--- config.mk ---
export PLATFORM = ihp-sg13g2
export DESIGN_NAME = fifo_wr_arbiter_flat
export DESIGN_NICKNAME = d
export VERILOG_FILES = /design/src/rtl/fifo_wr_arbiter_if.sv /design/src/rtl/fifo_wr_arbiter.sv /design/src/flat_wrapper.sv
export SDC_FILE = /design/constraint.sdc
export NUM_CORES = 1
export LEC_CHECK = 0
export ABC_AREA = 0
export BUFFER_PORTS_ARGS = -buffer_cell sg13g2_buf_2
export CAP_MARGIN = 20
export CORE_UTILIZATION = 41
export CTS_CLUSTER_SIZE = 5
export DETAILED_ROUTE_END_ITERATION = 8
export PLACE_DENSITY_LB_ADDON = 0.1
export SLEW_MARGIN = 20
export SYNTH_ARGS = -nofsm -noshare
export SYNTH_HDL_FRONTEND = slang
export SYNTH_SLANG_ARGS = --single-unit
--- constraint.sdc ---
create_clock -name clk -period 1.15 [get_ports clk]
set_input_delay 0 -clock clk [delete_from_list [all_inputs] [get_ports clk]]
set_output_delay 0 -clock clk [all_outputs]
set_load 0.02 [all_outputs]
--- src/rtl/fifo_wr_arbiter_if.sv ---
// ============================================================================
// Module   : fifo_wr_arbiter_if
// Brief    : Requester streams plus FIFO write port seen by fifo_wr_arbiter.
// Revision : 1.0 - initial release
// ============================================================================
`default_nettype none

interface fifo_wr_arbiter_if #(
  parameter int DATA_WIDTH = 32,
  parameter int NUM_REQ    = 4
);
  localparam int IDW = $clog2(NUM_REQ);

  logic [NUM_REQ-1:0]            req_valid;
  logic [NUM_REQ-1:0]            req_last;
  logic [NUM_REQ*DATA_WIDTH-1:0] req_data;
  logic [NUM_REQ-1:0]            req_ready;
  logic                          wr_en;
  logic [DATA_WIDTH-1:0]         wr_data;
  logic                          wr_full;
  logic [IDW-1:0]                grant_id;
  logic                          grant_active;

  // slave = arbiter side, master = requesters + FIFO side
  modport slave (
    input  req_valid, req_last, req_data, wr_full,
    output req_ready, wr_en, wr_data, grant_id, grant_active
  );

  modport master (
    output req_valid, req_last, req_data, wr_full,
    input  req_ready, wr_en, wr_data, grant_id, grant_active
  );
endinterface

`default_nettype wire

--- src/rtl/fifo_wr_arbiter.sv ---
// ============================================================================
// Module   : fifo_wr_arbiter
// Brief    : Round-robin burst arbiter sharing one FIFO write port among
//            NUM_REQ valid/ready/last requesters. Optional per-requester beat
//            statistics when FIFO_WR_ARBITER_STATS_EN is defined.
// Revision : 1.0 - initial release
// ============================================================================
`default_nettype none

module fifo_wr_arbiter #(
  parameter int DATA_WIDTH = 32,
  parameter int NUM_REQ    = 4,
  parameter int MAX_BURST  = 4
) (
  input  logic                       clk,
  input  logic                       rst,
  fifo_wr_arbiter_if.slave           bus
`ifdef FIFO_WR_ARBITER_STATS_EN
  ,
  input  logic [$clog2(NUM_REQ)-1:0] stat_sel,
  output logic [15:0]                stat_beats
`endif
);

  localparam int             IDW         = $clog2(NUM_REQ);
  localparam logic [IDW-1:0] LAST_IDX    = IDW'(NUM_REQ - 1);
  localparam logic [8:0]     BURST_LIMIT = 9'(MAX_BURST);

  typedef enum logic [0:0] {
    ST_IDLE  = 1'b0,
    ST_BURST = 1'b1
  } state_t;

  state_t         state_q, state_d;
  logic [7:0]     beat_cnt_q, beat_cnt_d;
  logic [IDW-1:0] rr_ptr_q, rr_ptr_d;
  logic [IDW-1:0] grant_id_q, grant_id_d;

  logic               pick_found;
  logic [IDW-1:0]     pick_idx;
  logic               bursting;
  logic               grantee_valid;
  logic               grantee_last;
  logic               accept;
  logic               end_burst;
  logic [8:0]         next_cnt;
  logic [NUM_REQ-1:0] ready_w;

  // First valid requester at or after rr_ptr; wrap is explicit so
  // non-power-of-two NUM_REQ never lands on an unused index.
  always_comb begin
    logic [IDW-1:0] cand;
    pick_found = 1'b0;
    pick_idx   = rr_ptr_q;
    cand       = rr_ptr_q;
    for (int k = 0; k < NUM_REQ; k++) begin
      if (!pick_found && bus.req_valid[cand]) begin
        pick_found = 1'b1;
        pick_idx   = cand;
      end
      cand = (cand == LAST_IDX) ? '0 : cand + 1'b1;
    end
  end

  assign bursting      = (state_q == ST_BURST) && !rst;
  assign grantee_valid = bus.req_valid[grant_id_q];
  assign grantee_last  = bus.req_last[grant_id_q];
  assign accept        = bursting && !bus.wr_full && grantee_valid;
  assign next_cnt      = {1'b0, beat_cnt_q} + 9'd1;

  always_comb begin
    ready_w = '0;
    if (bursting && !bus.wr_full) begin
      ready_w[grant_id_q] = 1'b1;
    end
  end

  assign bus.req_ready    = ready_w;
  assign bus.wr_en        = accept;
  assign bus.wr_data      = accept ? bus.req_data[grant_id_q*DATA_WIDTH +: DATA_WIDTH] : '0;
  assign bus.grant_id     = grant_id_q;
  assign bus.grant_active = (state_q == ST_BURST);

  always_comb begin
    state_d    = state_q;
    beat_cnt_d = beat_cnt_q;
    rr_ptr_d   = rr_ptr_q;
    grant_id_d = grant_id_q;
    end_burst  = 1'b0;

    case (state_q)
      ST_IDLE: begin
        if (pick_found) begin
          state_d    = ST_BURST;
          grant_id_d = pick_idx;
          beat_cnt_d = '0;
        end
      end
      ST_BURST: begin
        // A full FIFO freezes everything, including a pending yield.
        if (!bus.wr_full) begin
          if (!grantee_valid) begin
            end_burst = 1'b1;
          end else begin
            beat_cnt_d = next_cnt[7:0];
            if (grantee_last || (next_cnt == BURST_LIMIT)) begin
              end_burst = 1'b1;
            end
          end
        end
      end
      default: state_d = ST_IDLE;
    endcase

    if (end_burst) begin
      state_d    = ST_IDLE;
      beat_cnt_d = '0;
      rr_ptr_d   = (grant_id_q == LAST_IDX) ? '0 : grant_id_q + 1'b1;
    end
  end

  always_ff @(posedge clk) begin
    if (rst) begin
      state_q    <= ST_IDLE;
      beat_cnt_q <= '0;
      rr_ptr_q   <= '0;
      grant_id_q <= '0;
    end else begin
      state_q    <= state_d;
      beat_cnt_q <= beat_cnt_d;
      rr_ptr_q   <= rr_ptr_d;
      grant_id_q <= grant_id_d;
    end
  end

`ifdef FIFO_WR_ARBITER_STATS_EN
  // Slots beyond NUM_REQ exist only so stat_sel never indexes out of range.
  localparam int NSLOT = 1 << IDW;

  logic [15:0] stat_cnt_q [NSLOT];
  logic [15:0] stat_cnt_d [NSLOT];
  logic [15:0] stat_beats_q, stat_beats_d;

  always_comb begin
    for (int i = 0; i < NSLOT; i++) begin
      stat_cnt_d[i] = stat_cnt_q[i];
      if (accept && (grant_id_q == IDW'(i)) && (stat_cnt_q[i] != 16'hFFFF)) begin
        stat_cnt_d[i] = stat_cnt_q[i] + 16'd1;
      end
    end
    stat_beats_d = stat_cnt_q[stat_sel];
  end

  always_ff @(posedge clk) begin
    if (rst) begin
      for (int i = 0; i < NSLOT; i++) begin
        stat_cnt_q[i] <= '0;
      end
      stat_beats_q <= '0;
    end else begin
      for (int i = 0; i < NSLOT; i++) begin
        stat_cnt_q[i] <= stat_cnt_d[i];
      end
      stat_beats_q <= stat_beats_d;
    end
  end

  assign stat_beats = stat_beats_q;
`endif

endmodule

`default_nettype wire
--- src/flat_wrapper.sv ---
// flat-port wrapper written by rule: the top's interface ports become plain ports
module fifo_wr_arbiter_flat 
#(
  parameter int DATA_WIDTH = 32,
  parameter int NUM_REQ    = 4,
  parameter int MAX_BURST  = 4
)
  (clk, rst, bus_req_valid, bus_req_last, bus_req_data, bus_wr_full, bus_req_ready, bus_wr_en, bus_wr_data, bus_grant_id, bus_grant_active);
  fifo_wr_arbiter_if #(.DATA_WIDTH(DATA_WIDTH), .NUM_REQ(NUM_REQ)) bus_i ();
  input  logic clk;
  input  logic rst;
  input wire logic [$bits(bus_i.req_valid)-1:0] bus_req_valid;
  input wire logic [$bits(bus_i.req_last)-1:0] bus_req_last;
  input wire logic [$bits(bus_i.req_data)-1:0] bus_req_data;
  input wire logic [$bits(bus_i.wr_full)-1:0] bus_wr_full;
  output wire logic [$bits(bus_i.req_ready)-1:0] bus_req_ready;
  output wire logic [$bits(bus_i.wr_en)-1:0] bus_wr_en;
  output wire logic [$bits(bus_i.wr_data)-1:0] bus_wr_data;
  output wire logic [$bits(bus_i.grant_id)-1:0] bus_grant_id;
  output wire logic [$bits(bus_i.grant_active)-1:0] bus_grant_active;
  assign bus_i.req_valid = bus_req_valid;
  assign bus_i.req_last = bus_req_last;
  assign bus_i.req_data = bus_req_data;
  assign bus_i.wr_full = bus_wr_full;
  assign bus_req_ready = bus_i.req_ready;
  assign bus_wr_en = bus_i.wr_en;
  assign bus_wr_data = bus_i.wr_data;
  assign bus_grant_id = bus_i.grant_id;
  assign bus_grant_active = bus_i.grant_active;
  fifo_wr_arbiter #(.DATA_WIDTH(DATA_WIDTH), .NUM_REQ(NUM_REQ), .MAX_BURST(MAX_BURST)) u_core (.clk(clk), .rst(rst), .bus(bus_i));
endmodule
--- ihp-sg13g2_excerpts/config.mk ---
# Some lines of ihp-sg13g2/config.mk
# A value set with ?= is a default, which the design's own settings replace.
export DONT_USE_CELLS += \
sg13g2_lgcp_1 \
sg13g2_sighold \
sg13g2_slgcp_1 \
sg13g2_dfrbp_2
export CORE_MARGIN ?= 17.5
export PLACE_DENSITY ?= 0.65
export MIN_ROUTING_LAYER    ?= Metal2
export MAX_ROUTING_LAYER    ?= Metal5
--- ihp-sg13g2_excerpts/tech.lef ---
# Some lines of ihp-sg13g2/lef/sg13g2_tech.lef
LAYER Metal1
  TYPE ROUTING ;
  DIRECTION HORIZONTAL ;
  PITCH 0.42 ;
  WIDTH 0.16 ;
END Metal1
LAYER Metal2
  TYPE ROUTING ;
  DIRECTION VERTICAL ;
  PITCH 0.48 ;
  WIDTH 0.20 ;
END Metal2
LAYER Metal3
  TYPE ROUTING ;
  DIRECTION HORIZONTAL ;
  PITCH 0.42 ;
  WIDTH 0.20 ;
END Metal3
LAYER Metal4
  TYPE ROUTING ;
  DIRECTION VERTICAL ;
  PITCH 0.48 ;
  WIDTH 0.20 ;
END Metal4
LAYER Metal5
  TYPE ROUTING ;
  DIRECTION HORIZONTAL ;
  PITCH 0.42 ;
  WIDTH 0.20 ;
END Metal5
# Some lines of ihp-sg13g2/lef/sg13g2_stdcell.lef
SITE CoreSite
  CLASS CORE ;
  SIZE 0.48 BY 3.78 ;
END CoreSite
--- ihp-sg13g2_excerpts/setRC.tcl ---
# Some lines of ihp-sg13g2/setRC.tcl
# kohm/um and pF/um, for estimates until the routed wires are extracted.
set_layer_rc -layer Metal2 -resistance 2.53519E-03 -capacitance 1.69121E-04
set_layer_rc -layer Metal3 -resistance 1.54329E-03 -capacitance 1.82832E-04
set_layer_rc -layer Metal4 -resistance 6.31424E-04 -capacitance 1.66454E-04
set_layer_rc -layer Metal5 -resistance 6.84051E-04 -capacitance 8.57431E-05
set_wire_rc -signal -resistance 2.07259E-03 -capacitance 1.73072E-04
set_wire_rc -clock -resistance 2.48603E-03 -capacitance 1.44812E-04
--- ihp-sg13g2_excerpts/cells.lib ---
/* Excerpt of the cell library that the flow read, with its values unchanged. Cells: for some kinds
   of gate, the type with the most instances after synthesis of run 1. It also covers part of the
   worst setup path after layout of run 1. Some of that path's arcs have their delay table, in full.
   Where several tables fit an arc's edges, the slowest sets its delay; tables that set no delay on
   this path are left out. The other tables are samples, cut to their first index points. Everything
   else is left out. */
/* ihp-sg13g2/lib/sg13g2_stdcell_typ_1p20V_25C.lib */
library (sg13g2_stdcell_typ_1p20V_25C) {
  delay_model : table_lookup;
  capacitive_load_unit (1,pf);
  leakage_power_unit : "1pW";
  time_unit : "1ns";
  voltage_unit : "1V";
  nom_temperature : 25;
  nom_voltage : 1.2;
  operating_conditions (sg13g2_stdcell_typ_1p20V_25C) {
    process : 1;
    temperature : 25;
    voltage : 1.2;
  }
  power_lut_template (POWER_7x7ds1) {
    variable_1 : input_transition_time;
    variable_2 : total_output_net_capacitance;
  }
  lu_table_template (TIMING_DELAY_7x7ds1) {
    variable_1 : input_net_transition;
    variable_2 : total_output_net_capacitance;
  }
  power_lut_template (passive_POWER_7x1ds1) {
    variable_1 : input_transition_time;
  }
  cell (sg13g2_buf_2) {
    area : 9.072;
    pin (X) {
      direction : "output";
      function : "A";
      timing () {
        related_pin : "A";
        timing_sense : positive_unate;
        timing_type : combinational;
        cell_fall (TIMING_DELAY_7x7ds1) {
          index_1 ("0.0186, 0.0966, 0.174, 0.3294, 0.6408, 1.263, 2.5074");
          index_2 ("0.001, 0.0468, 0.078, 0.1296, 0.216, 0.36, 0.6");
          values ( \
            "0.0610477, 0.122568, 0.157706, 0.215185, 0.311077, 0.470558, 0.736255", \
            "0.0973287, 0.160149, 0.195372, 0.252816, 0.348678, 0.508213, 0.773823", \
            "0.121182, 0.185907, 0.221283, 0.278717, 0.374545, 0.533945, 0.799671", \
            "0.154834, 0.224317, 0.259635, 0.317004, 0.4127, 0.572011, 0.837483", \
            "0.200369, 0.278554, 0.314848, 0.371552, 0.466412, 0.625818, 0.890958", \
            "0.25536, 0.348347, 0.386094, 0.442896, 0.537948, 0.696205, 0.961124", \
            "0.323575, 0.436744, 0.478766, 0.539276, 0.635419, 0.794093, 1.05872" \
          );
        }
      }
    }
    pin (A) {
      direction : "input";
      capacitance : 0.00261926;
    }
  }
  cell (sg13g2_dfrbpq_1) {
    area : 48.9888;
    cell_leakage_power : 510.516;
    pin (Q) {
      direction : "output";
      function : "IQ";
    }
    pin (CLK) {
      direction : "input";
      capacitance : 0.00276968;
      internal_power () {
        rise_power (passive_POWER_7x1ds1) {
          index_1 ("0.0186, 0.0966");
          values ( \
            "0.0110468, 0.0106605" \
          );
        }
      }
    }
    pin (D) {
      direction : "input";
      capacitance : 0.00141962;
    }
    pin (RESET_B) {
      direction : "input";
      capacitance : 0.00508666;
    }
    ff (IQ,IQN) {
      clear : "RESET_B'";
      clocked_on : "CLK";
      next_state : "D";
    }
  }
  cell (sg13g2_dfrbpq_2) {
    area : 50.8032;
    pin (Q) {
      direction : "output";
      function : "IQ";
      timing () {
        related_pin : "CLK";
        timing_sense : non_unate;
        timing_type : rising_edge;
        cell_rise (TIMING_DELAY_7x7ds1) {
          index_1 ("0.0186, 0.0966, 0.174, 0.3294, 0.6408, 1.263, 2.5074");
          index_2 ("0.001, 0.0468, 0.078, 0.1296, 0.216, 0.36, 0.6");
          values ( \
            "0.167479, 0.239245, 0.282804, 0.354412, 0.474129, 0.673521, 1.006", \
            "0.205028, 0.276785, 0.320311, 0.392013, 0.511729, 0.711206, 1.04357", \
            "0.230715, 0.302456, 0.345941, 0.417511, 0.537241, 0.736556, 1.0695", \
            "0.269105, 0.340814, 0.384362, 0.455974, 0.575667, 0.774967, 1.10725", \
            "0.3243, 0.396061, 0.439583, 0.511148, 0.630938, 0.830225, 1.16242", \
            "0.400433, 0.47233, 0.515871, 0.587529, 0.707205, 0.906748, 1.23883", \
            "0.502744, 0.575123, 0.618683, 0.690349, 0.810033, 1.00941, 1.34157" \
          );
        }
      }
    }
    pin (CLK) {
      direction : "input";
      capacitance : 0.00277906;
    }
    pin (D) {
      direction : "input";
      capacitance : 0.00142328;
    }
    pin (RESET_B) {
      direction : "input";
      capacitance : 0.00513072;
    }
    ff (IQ,IQN) {
      clear : "RESET_B'";
      clocked_on : "CLK";
      next_state : "D";
    }
  }
  cell (sg13g2_mux4_1) {
    area : 38.1024;
    cell_leakage_power : 464.975;
    pin (X) {
      direction : "output";
      function : "(A0*(!S0*!S1))+(A1*(S0*!S1))+(A2*(!S0*S1))+(A3*(S0*S1))";
      timing () {
        related_pin : "S0";
        timing_sense : negative_unate;
        timing_type : combinational;
        when : "(A2 * !A3 * S1)";
        cell_fall (TIMING_DELAY_7x7ds1) {
          index_1 ("0.0186, 0.0966, 0.174, 0.3294, 0.6408, 1.263, 2.5074");
          index_2 ("0.001, 0.0234, 0.039, 0.0648, 0.108, 0.18, 0.3");
          values ( \
            "0.194835, 0.275779, 0.316005, 0.376246, 0.473544, 0.633285, 0.898353", \
            "0.234428, 0.315231, 0.355565, 0.416041, 0.513167, 0.672991, 0.938279", \
            "0.259685, 0.3404, 0.380296, 0.440952, 0.538142, 0.697789, 0.963171", \
            "0.296848, 0.377372, 0.417106, 0.477745, 0.574825, 0.734406, 0.999884", \
            "0.352369, 0.433161, 0.472763, 0.533236, 0.630368, 0.789764, 1.05485", \
            "0.432988, 0.514317, 0.554269, 0.61458, 0.711835, 0.871289, 1.13639", \
            "0.545097, 0.628162, 0.66899, 0.729649, 0.827378, 0.987331, 1.25271" \
          );
        }
      }
      internal_power () {
        related_pin : "S1";
        rise_power (POWER_7x7ds1) {
          index_1 ("0.0186, 0.0966, 0.174");
          index_2 ("0.001, 0.0234, 0.039");
          values ( \
            "0.00743647, 0.00773567, 0.00778137", \
            "0.00772987, 0.00809227, 0.00811607", \
            "0.00800182, 0.00827592, 0.00834792" \
          );
        }
      }
    }
    pin (A0) {
      direction : "input";
      capacitance : 0.0027824;
    }
    pin (A1) {
      direction : "input";
      capacitance : 0.00275974;
    }
    pin (A2) {
      direction : "input";
      capacitance : 0.00278105;
    }
    pin (A3) {
      direction : "input";
      capacitance : 0.00284281;
    }
    pin (S0) {
      direction : "input";
      capacitance : 0.00824878;
    }
    pin (S1) {
      direction : "input";
      capacitance : 0.00501805;
    }
  }
  cell (sg13g2_nor2b_1) {
    area : 9.072;
    cell_leakage_power : 130.258;
    pin (Y) {
      direction : "output";
      function : "!(A+!B_N)";
    }
    pin (A) {
      direction : "input";
      capacitance : 0.00292348;
    }
    pin (B_N) {
      direction : "input";
      capacitance : 0.00226593;
    }
  }
}
=== Cells and area after synthesis of run 1, for the excerpt's cell types ===
{| class="wikitable"
|+ Cells by type
! cell !! number !! area of all instances (um2)
|-
| mux4_1 || 34 || 1295.5
|-
| nor2b_1 || 34 || 308.4
|-
| dfrbpq_1 || 13 || 636.9
|-
| buf_2 || 7 || 63.5
|-
| other types (27) || 87 || 912.6
|-
| all cells || 175 || 3216.9
|}

=== Worst setup path after layout of run 1, arc by arc ===
With extracted wires. A load is pins plus wire; the timer also models wire resistance, so a delay can differ from the table's value at that load.

* Path type: register to output
* Clock arrival at the launching flip-flop: 0.1685 ns

{| class="wikitable"
|+ Arcs
! cell !! arc !! edges !! wire delay to the input (ns) !! slew at the input (ns) !! fanout !! load (pF) !! cell delay (ns)
|-
| dfrbpq_2 || CLK->Q || rise->rise || 0.0000 || 0.0459 || 3 || 0.0196 || 0.2096
|-
| buf_8 || A->X || rise->rise || 0.0001 || 0.0520 || 8 || 0.0610 || 0.0951
|-
| buf_8 || A->X || rise->rise || 0.0013 || 0.0431 || 8 || 0.0767 || 0.0969
|-
| buf_8 || A->X || rise->rise || 0.0003 || 0.0503 || 7 || 0.0839 || 0.1027
|-
| mux4_1 || S0->X || rise->fall || 0.0021 || 0.0544 || 1 || 0.0055 || 0.2293
|-
| nor2b_1 || B_N->Y || fall->fall || 0.0000 || 0.0448 || 1 || 0.0033 || 0.0758
|-
| buf_2 || A->X || fall->fall || 0.0000 || 0.0250 || 1 || 0.0290 || 0.1012
|}

* Arrival: 1.0838 ns
* Data required time: 1.1500 ns
* Path slack: 0.0662 ns

==> results of run 1 <==
==> area by class of cell <==
class | count | area share [%]
Clock buffer | 3 | 0.828
Clock inverter | 1 | 0.103
Inverter | 5 | 0.517
Multi-Input combinational cell | 141 | 45.6
Sequential cell | 13 | 12.2
Tie cell | 13 | 1.79
Timing Repair Buffer | 207 | 39.0
==> stage by stage <==
step                      hold slack (ns)  worst slack [ns]  instance area (µm²)  cells
after floorplan                     0.144            0.0151                 3300    187
final                              0.0988            0.0662                 5260    383
after CTS                          0.0868           0.00949                 5190    382
after global routing               0.0902           0.00390                 5260    383
after global placement              0.267            0.0698                 5100    378
after detailed placement            0.270            0.0442                 5100    378
==> layout by cell type (no fill, tap or decap), types with 4 or more instances in the layout <==
cell type,Yosys,layout
nand4_1,6,6
dfrbpq_1,13,11
a21oi_1,4,4
inv_1,5,6
tiehi,1,13
nor2_1,6,6
buf_8,2,11
nor3_1,10,10
nand2_1,5,4
buf_1,5,8
mux4_1,34,34
nand2b_1,5,5
xor2_1,8,8
buf_2,7,183
a221oi_1,4,4
nor2b_1,34,34
buf_4,1,8
==> kinds of logic (layout without fill, tap and decap cells) <==
group / Yosys count / after routing / share of synthesized area (%)
xor gates and xnor gates: 8 / 8 / 3.61
DFF: 13 / 13 / 19.8
muxes: 35 / 35 / 40.8
other: 1 / 13 / 0.226
buffers and inverters: 20 / 216 / 5.87
AOI/OAI and AO/OA: 15 / 15 / 5.47
and+or+nand+nor: 83 / 83 / 24.2
==> metal layers <==
layer | track usage, % | wire [µm] | up-vias
Metal1 | - | - | 1124
Metal2 | 27.1 | 6800 | 929
Metal3 | 15.0 | 4820 | 27
Metal4 | 0 | 97 | 0
Metal5 | 0 | 0 | -
==> repair_timing <==
item | in CTS | in global routing
resized for setup | 10 | 10
pin swaps | 0 | 2
endpoints found under the setup margin | 35 | 43
setup buffers | 0 | 1
==> state kept, by name, summed over array words and instances (netlist names) <==
signal,cells
u_core.bus.grant_active,1
u_core.bus.grant_id,2
u_core.rr_ptr_q,2
u_core.beat_cnt_q,8
==> how the worst max path moves through the flow <==
stage,start,endpoint,slack (ns),cells past startpoint
final,u_core.bus.grant_id[1],bus_wr_data[17],0.07,6
after global routing,u_core.bus.grant_id[1],bus_wr_data[20],0.004,6
after CTS,u_core.bus.grant_active,bus_wr_data[22],0.009,6
after detailed placement,u_core.bus.grant_id[0],bus_wr_data[22],0.04,6
after global placement,u_core.bus.grant_id[0],bus_wr_data[17],0.07,6
after floorplan,u_core.bus.grant_id[0],u_core.rr_ptr_q[0],0.02,6
==> worst max-delay path, cell delays in order (launching register included) <==
cell	delay, ns
dfrbpq_2	0.21
buf_8	0.10
buf_8	0.10
buf_8	0.10
mux4_1	0.23
nor2b_1	0.08
buf_2	0.10
==> where the power goes <==
group,switching (mW),internal [mW],total (mW)
sequential,0.0142,0.632,0.647
combinational,0.271,0.551,0.823
clock,0.0939,0.0988,0.193
==> impl_metrics.yaml, run 1 <==
floorplan:
  die_h_um: 124
  start_util_pct: 41.9
  core_area_um2: 7680
  fp.dieArea_um2: 15300
  ioPinCount: 179
  die_w_um: 124
  taps: 0
  rows: 23
route:
  drc_errors: 0
  routed_via_density: 5.43
  ant_nets: 0
  vias: 2080
  wl_per_cell_um: 30.6
  dr.pass1.iters: 4
  drt-total-wl_mm: 11.7
  drtIter0Drc: 90
synthesis:
  yosysUniqueCellTypes: 31
  synth_top_cell_by_area: "mux4_1"
  postSynthAreaPerCell_um2: 18.4
  synth_top_cell_area_share_pct: 40.3
  yosysSeqAreaShare_pct: 19.8
  synth_area_leaders: "mux4_1, dfrbpq_1, nor2b_1"
  ys_ff_latch: 13
  synth_area_um2: 3220
  synth_common_cells: "mux4_1, nor2b_1, dfrbpq_1"
  synthFlopType: "dfrbpq_1"
  netlist_instances: 175
  yosys_warnings: 1
setup_path:
  r2r_start: "u_core.bus.grant_id[0]"
  worstPathMaxFanout: 8
  critPathLaunchType: "flip-flop"
  crit_path_end_kind: "primary output"
  rr_worst_depth: 4
  r2r_end: "u_core.rr_ptr_q[0]"
  cp.arrival_ns: 1.08
  crit_type: "flip-flop to primary output"
  crit_required_ns: 1.15
  reg2reg_slack_ns: 0.09
grt:
  grt_pass1_wl_mm: 17.1
  grt_usage_pct: 10.1
  overflow: 0
  grt_max_degree: 9
  antenna_found_initial: 0
  grt_pass1_vias: 2276
timing:
  drv_fanout: 0
  max_freq_mhz: 923
  setup-tns-final_ns: 0
  slew_violations: 0
  clock_skew_ns: 0.00313
  hold_viol: 0
  min_period_ns: 1.08
  setup_viol_count_final: 0
  worst_pin_slew_ns: 0.188
  maxSlewHeadroom_pct: 92.5
  rsz0062_at_grt: "no"
  period_share_pct: 94.2
clock_network:
  clock_path_buffers: 2
  cts_root_buffer: "buf_4"
  cts_hold_buf: 0
  cts_tree: "built"
  clock-sinks: 13
  htree_levels: 1
  clkLatencyLatePin_ns: 0.17
  cts_made_buffers: 3
  path_clk_slew_ns: 0.05
finish:
  final_core_util_pct: 68.5
  diodes: 0
  multiInputGateArea_um2: 2400
  drive_gt1_share_pct: 54.6
  seqCellArea_um2: 640
  n_fill_cell: 385
  syn_to_final_growth_pct: 63.5
  nets: 523
worst_hold_path:
  min_from: "rst"
  hold_class: "input port to flip-flop"
  hold_path_depth: 3
  hold_end: "u_core.beat_cnt_q[6]"
place:
  globalplace.congestion: 0.660
  portBuffers: 178
  hpwl_mm: 10.4
outcome:
  outcome: "completed"
run:
  cap_violations: 0
power_and_ir_drop:
  power.total_mw: 1.66
  powerDensity_nw_per_um2: 316
  peakVddDrop_mv: 6.67
  p_leak_nw: 193
Note: power is estimated with default switching activity, not from simulation.
==> inputs of run 2 (changes only) <==
Settings changed: CORE_UTILIZATION 41 to 40, PLACE_DENSITY set to 0.83, PLACE_DENSITY_LB_ADDON 0.1 to not set.
==> impl_metrics.yaml, run 2 (same netlist as run 1, synthesis figures left out) <==
clock_network:
  clkLatencyLatePin_ns: 0.17
  cts_root_buffer: "buf_4"
  cts_made_buffers: 3
  path_clk_slew_ns: 0.05
  cts_hold_buf: 0
  clock-sinks: 13
  clock_path_buffers: 2
  cts_tree: "built"
  htree_levels: 1
floorplan:
  fp.dieArea_um2: 15500
  die_w_um: 125
  die_h_um: 125
  rows: 23
  core_area_um2: 7760
  start_util_pct: 41.4
  ioPinCount: 179
  taps: 0
route:
  drtIter0Drc: 211
  drc_errors: 0
  ant_nets: 0
  drt-total-wl_mm: 13.1
  dr.pass1.iters: 4
  vias: 2290
  routed_via_density: 5.95
  wl_per_cell_um: 34.1
timing:
  drv_fanout: 0
  max_freq_mhz: 895
  setup_viol_count_final: 0
  hold_viol: 0
  period_share_pct: 97.2
  maxSlewHeadroom_pct: 92.5
  rsz0062_at_grt: "yes"
  slew_violations: 0
  worst_pin_slew_ns: 0.189
  clock_skew_ns: 0.00244
  min_period_ns: 1.12
  finalWorstSetupSlack_ns: 0.0326
finish:
  diodes: 0
  largest_register: "u_core.beat_cnt_q"
  multiInputGateArea_um2: 2400
  n_fill_cell: 368
  final_common_cell: "buf_2"
  drive_gt1_share_pct: 55.6
  seqCellArea_um2: 642
  syn_to_final_growth_pct: 62.7
  largest_reg_flops: 8
  nets: 525
  design_area_um2: 5230
  final_cell_mix: "buf_2, mux4_1, nor2b_1"
place:
  globalplace.congestion: 0.615
  portBuffers: 178
  pre_cts_ws_ns: 0.0103
  dpl_cell_area_um2: 5020
  hpwl_mm: 11.6
run:
  cap_violations: 0
power_and_ir_drop:
  peakVddDrop_mv: 2.20
  powerDensity_nw_per_um2: 323
  p_leak_nw: 205
setup_path:
  crit_path_end_kind: "flip-flop"
  critPathLaunchType: "flip-flop"
  crit_type: "flip-flop to flip-flop"
  cp.arrival_ns: 1.17
  worstPathMaxFanout: 8
  crit_required_ns: 1.20
grt:
  grt_pass1_vias: 2311
  grt_usage_pct: 10.9
  overflow: 0
  grt_pass1_wl_mm: 18.4
  antenna_found_initial: 0
  grt_max_degree: 9
outcome:
  outcome: "completed"
worst_hold_path:
  hold_class: "input port to flip-flop"
run 2: worst max-delay path: stages, from the launching register on:
cell,delay (ns)
dfrbpq_2,0.20
mux4_1,0.26
buf_2,0.11
buf_8,0.08
nand4_1,0.12
xor2_1,0.13
nor3_1,0.09
run 2: cell type report:
class | instances | share of cell area [%]
Timing Repair Buffer | 209 | 38.6
Multi-Input combinational cell | 141 | 45.9
Clock buffer | 3 | 0.832
Inverter | 5 | 0.520
Sequential cell | 13 | 12.3
Tie cell | 13 | 1.80
Clock inverter | 1 | 0.104
run 2: path summary, 6_finish.rpt:
path	cells after the start	endpoint	slack [ns]	start
worst min-delay path	3	u_core.beat_cnt_q[2]	0.11	rst
worst max register to register	6	u_core.beat_cnt_q[7]	0.03	u_core.bus.grant_id[0]
worst max-delay path	6	u_core.beat_cnt_q[7]	0.03	u_core.bus.grant_id[0]
worst min register to register	2	u_core.bus.grant_active	0.35	u_core.bus.grant_active
run 2: through the flow:
step	util (%)	cells	TNS (ns)	hold WS [ns]	power, mW
4_1_cts	65.9	381	0	0.0933	1.65
3_5_place_dp	64.7	376	0	0.280	1.44
6_report	67.4	385	0	0.106	1.69
3_3_place_gp	64.7	376	0	0.279	1.42
2_1_floorplan	-	187	0	0.144	1.18
5_1_grt	67.4	385	-0.0781	0.112	1.75
run 2: metal layers:
metal | routed length, µm | track usage [%] | vias to the layer above
Metal3 | 4910 | 14.6 | 117
Metal2 | 7400 | 31.2 | 1045
Metal4 | 812 | 0.215 | 0
Metal5 | 0 | 0 | -
Metal1 | - | - | 1128
run 2: report_power, final:
part	internal (mW)	switching, mW	total (mW)
combinational	0.554	0.285	0.839
sequential	0.633	0.0167	0.650
clock	0.0991	0.102	0.201
total	1.29	0.404	1.69
run 2: timing repair:
item                       in CTS  in global routing
pin swaps                       0                  4
setup endpoints to repair      34                 43
setup buffers                   1                  4
gates resized for setup        15                 17
==> inputs of run 3 (changes only) <==
Settings changed: CORE_UTILIZATION 40 to 41, CTS_CLUSTER_SIZE 5 to 4, MAX_ROUTING_LAYER set to Metal4, PLACE_DENSITY 0.83 to 0.85.
==> impl_metrics.yaml, run 3 (same netlist as run 1, synthesis figures left out) <==
power_and_ir_drop:
  peakVddDrop_mv: 2.08
  power.internal_mw: 1.29
  combPwrFrac_pct: 50.1
  pwr-share-seq_pct: 38.2
  power.total_mw: 1.70
  powerDensity_nw_per_um2: 320
  pwr-share-clk_pct: 11.8
  swShare_pct: 24.1
  p_sw_uw: 408
  p_leak_nw: 195
route:
  vias: 2358
  routed_via_density: 6.08
  routed.top_layer: "Metal4"
  wl_metal2_mm: 7.40
  drt-total-wl_mm: 13.2
  dr.pass1.iters: 4
  ant_nets: 0
  drtIter0Drc: 118
  dr_wl_metal4_um: 557
  wl_per_cell_um: 33.9
  drc_errors: 0
  wl_metal3_mm: 5.20
finish:
  largest_reg_flops: 8
  design_area_um2: 5300
  final_common_cell: "buf_2"
  drive_gt1_share_pct: 56.2
  nets: 528
  seqCellArea_um2: 642
  largest_register: "u_core.beat_cnt_q"
  final_cell_mix: "buf_2, mux4_1, nor2b_1"
  n_fill_cell: 363
  diodes: 0
  syn_to_final_growth_pct: 64.7
  multiInputGateArea_um2: 2440
setup_path:
  crit_required_ns: 1.20
  r2r_start: "u_core.bus.grant_id[0]"
  crit_type: "flip-flop to flip-flop"
  crit_path_end_kind: "flip-flop"
  critPathLaunchType: "flip-flop"
  setup.worst_path.start: "u_core.bus.grant_id[0]"
  cp.arrival_ns: 1.17
  worstPathMaxFanout: 5
grt:
  grt_pass1_wl_mm: 18.6
  antenna_found_initial: 0
  overflow: 0
  grt_pass1_vias: 2358
  grt_max_degree: 9
  grt_usage_pct: 15.6
timing:
  rsz0062_at_grt: "yes"
  min_period_ns: 1.12
  clock_skew_ns: 0.00680
  maxSlewHeadroom_pct: 91.5
  worst_pin_slew_ns: 0.214
  max_freq_mhz: 895
  period_share_pct: 97.1
  drv_fanout: 0
  hold_viol: 0
  finalWorstSetupSlack_ns: 0.0331
  slew_violations: 0
  setup_viol_count_final: 0
  worst_hold_slack_ns: 0.0976
place:
  dpl_cell_area_um2: 5000
  portBuffers: 178
  pre_cts_ws_ns: -0.0348
  hpwl_mm: 11.5
  globalplace.congestion: 0.829
outcome:
  outcome: "completed"
floorplan:
  rows: 23
  core_area_um2: 7680
  die_w_um: 124
  ioPinCount: 179
  start_util_pct: 41.9
  fp.dieArea_um2: 15300
  die_h_um: 124
  taps: 0
run:
  cap_violations: 0
worst_hold_path:
  min_from: "bus_req_valid[1]"
  hold_class: "input port to flip-flop"
clock_network:
  cts_made_buffers: 3
  htree_levels: 1
  clkLatencyLatePin_ns: 0.18
  cts_tree: "built"
  cts_root_buffer: "buf_4"
  clock-sinks: 13
  clock_path_buffers: 2
  cts_hold_buf: 0
  path_clk_slew_ns: 0.05
## run 3: worst paths after layout
kind,slack [ns],end,cells after the start
max,0.03,u_core.beat_cnt_q[3],6
min,0.1,u_core.bus.grant_id[1],3
max reg2reg,0.03,u_core.beat_cnt_q[3],6
min reg2reg,0.37,u_core.bus.grant_active,2
## run 3: final cells by class
cell class | count | share of cell area (%)
tie cells | 13 | 1.78
repair buffers | 212 | 38.6
clock buffers | 3 | 0.822
inverters | 5 | 0.514
clock inverters | 1 | 0.103
multi-input cells | 141 | 46.1
flip-flops and latches | 13 | 12.1
## run 3: stage by stage
| step | std cells | util [%] | setup TNS (ns) |
|---|---|---|---|
| 4_1_cts | 383 | 66.6 | -0.0478 |
| 2_1_floorplan | 187 | - | 0 |
| 3_5_place_dp | 378 | 65.1 | -0.229 |
| 3_3_place_gp | 378 | 65.1 | 0 |
| 6_report | 388 | 69.0 | 0 |
| 5_1_grt | 388 | 69.0 | -0.191 |
## run 3: timing repair
action	4_1_cts	5_1_grt
setup buffers	1	5
gates resized for setup	16	24
pin swaps	1	14
endpoints found under the setup margin	33	41
## run 3: routing by layer
layer / up-vias / track usage (%)
Metal5: - / -
Metal4: 0 / 0.554
Metal3: 102 / 15.8
Metal2: 1119 / 30.5
Metal1: 1137 / -
## run 3: power by group through the flow
stage	Combinational (mW)	Sequential, mW	Clock (mW)
global route	0.894	0.648	0.224
floorplan	0.526	0.654	0
CTS	0.800	0.647	0.200
detailed placement	0.783	0.653	0
finish	0.850	0.648	0.199
global placement	0.764	0.652	0
## run 3: critical path, cell delays in order (launching register included)
cell      delay, ns
dfrbpq_2       0.20
mux4_1         0.23
buf_2          0.11
nor2b_2        0.14
a21oi_2        0.11
buf_8          0.11
nor3_1         0.09
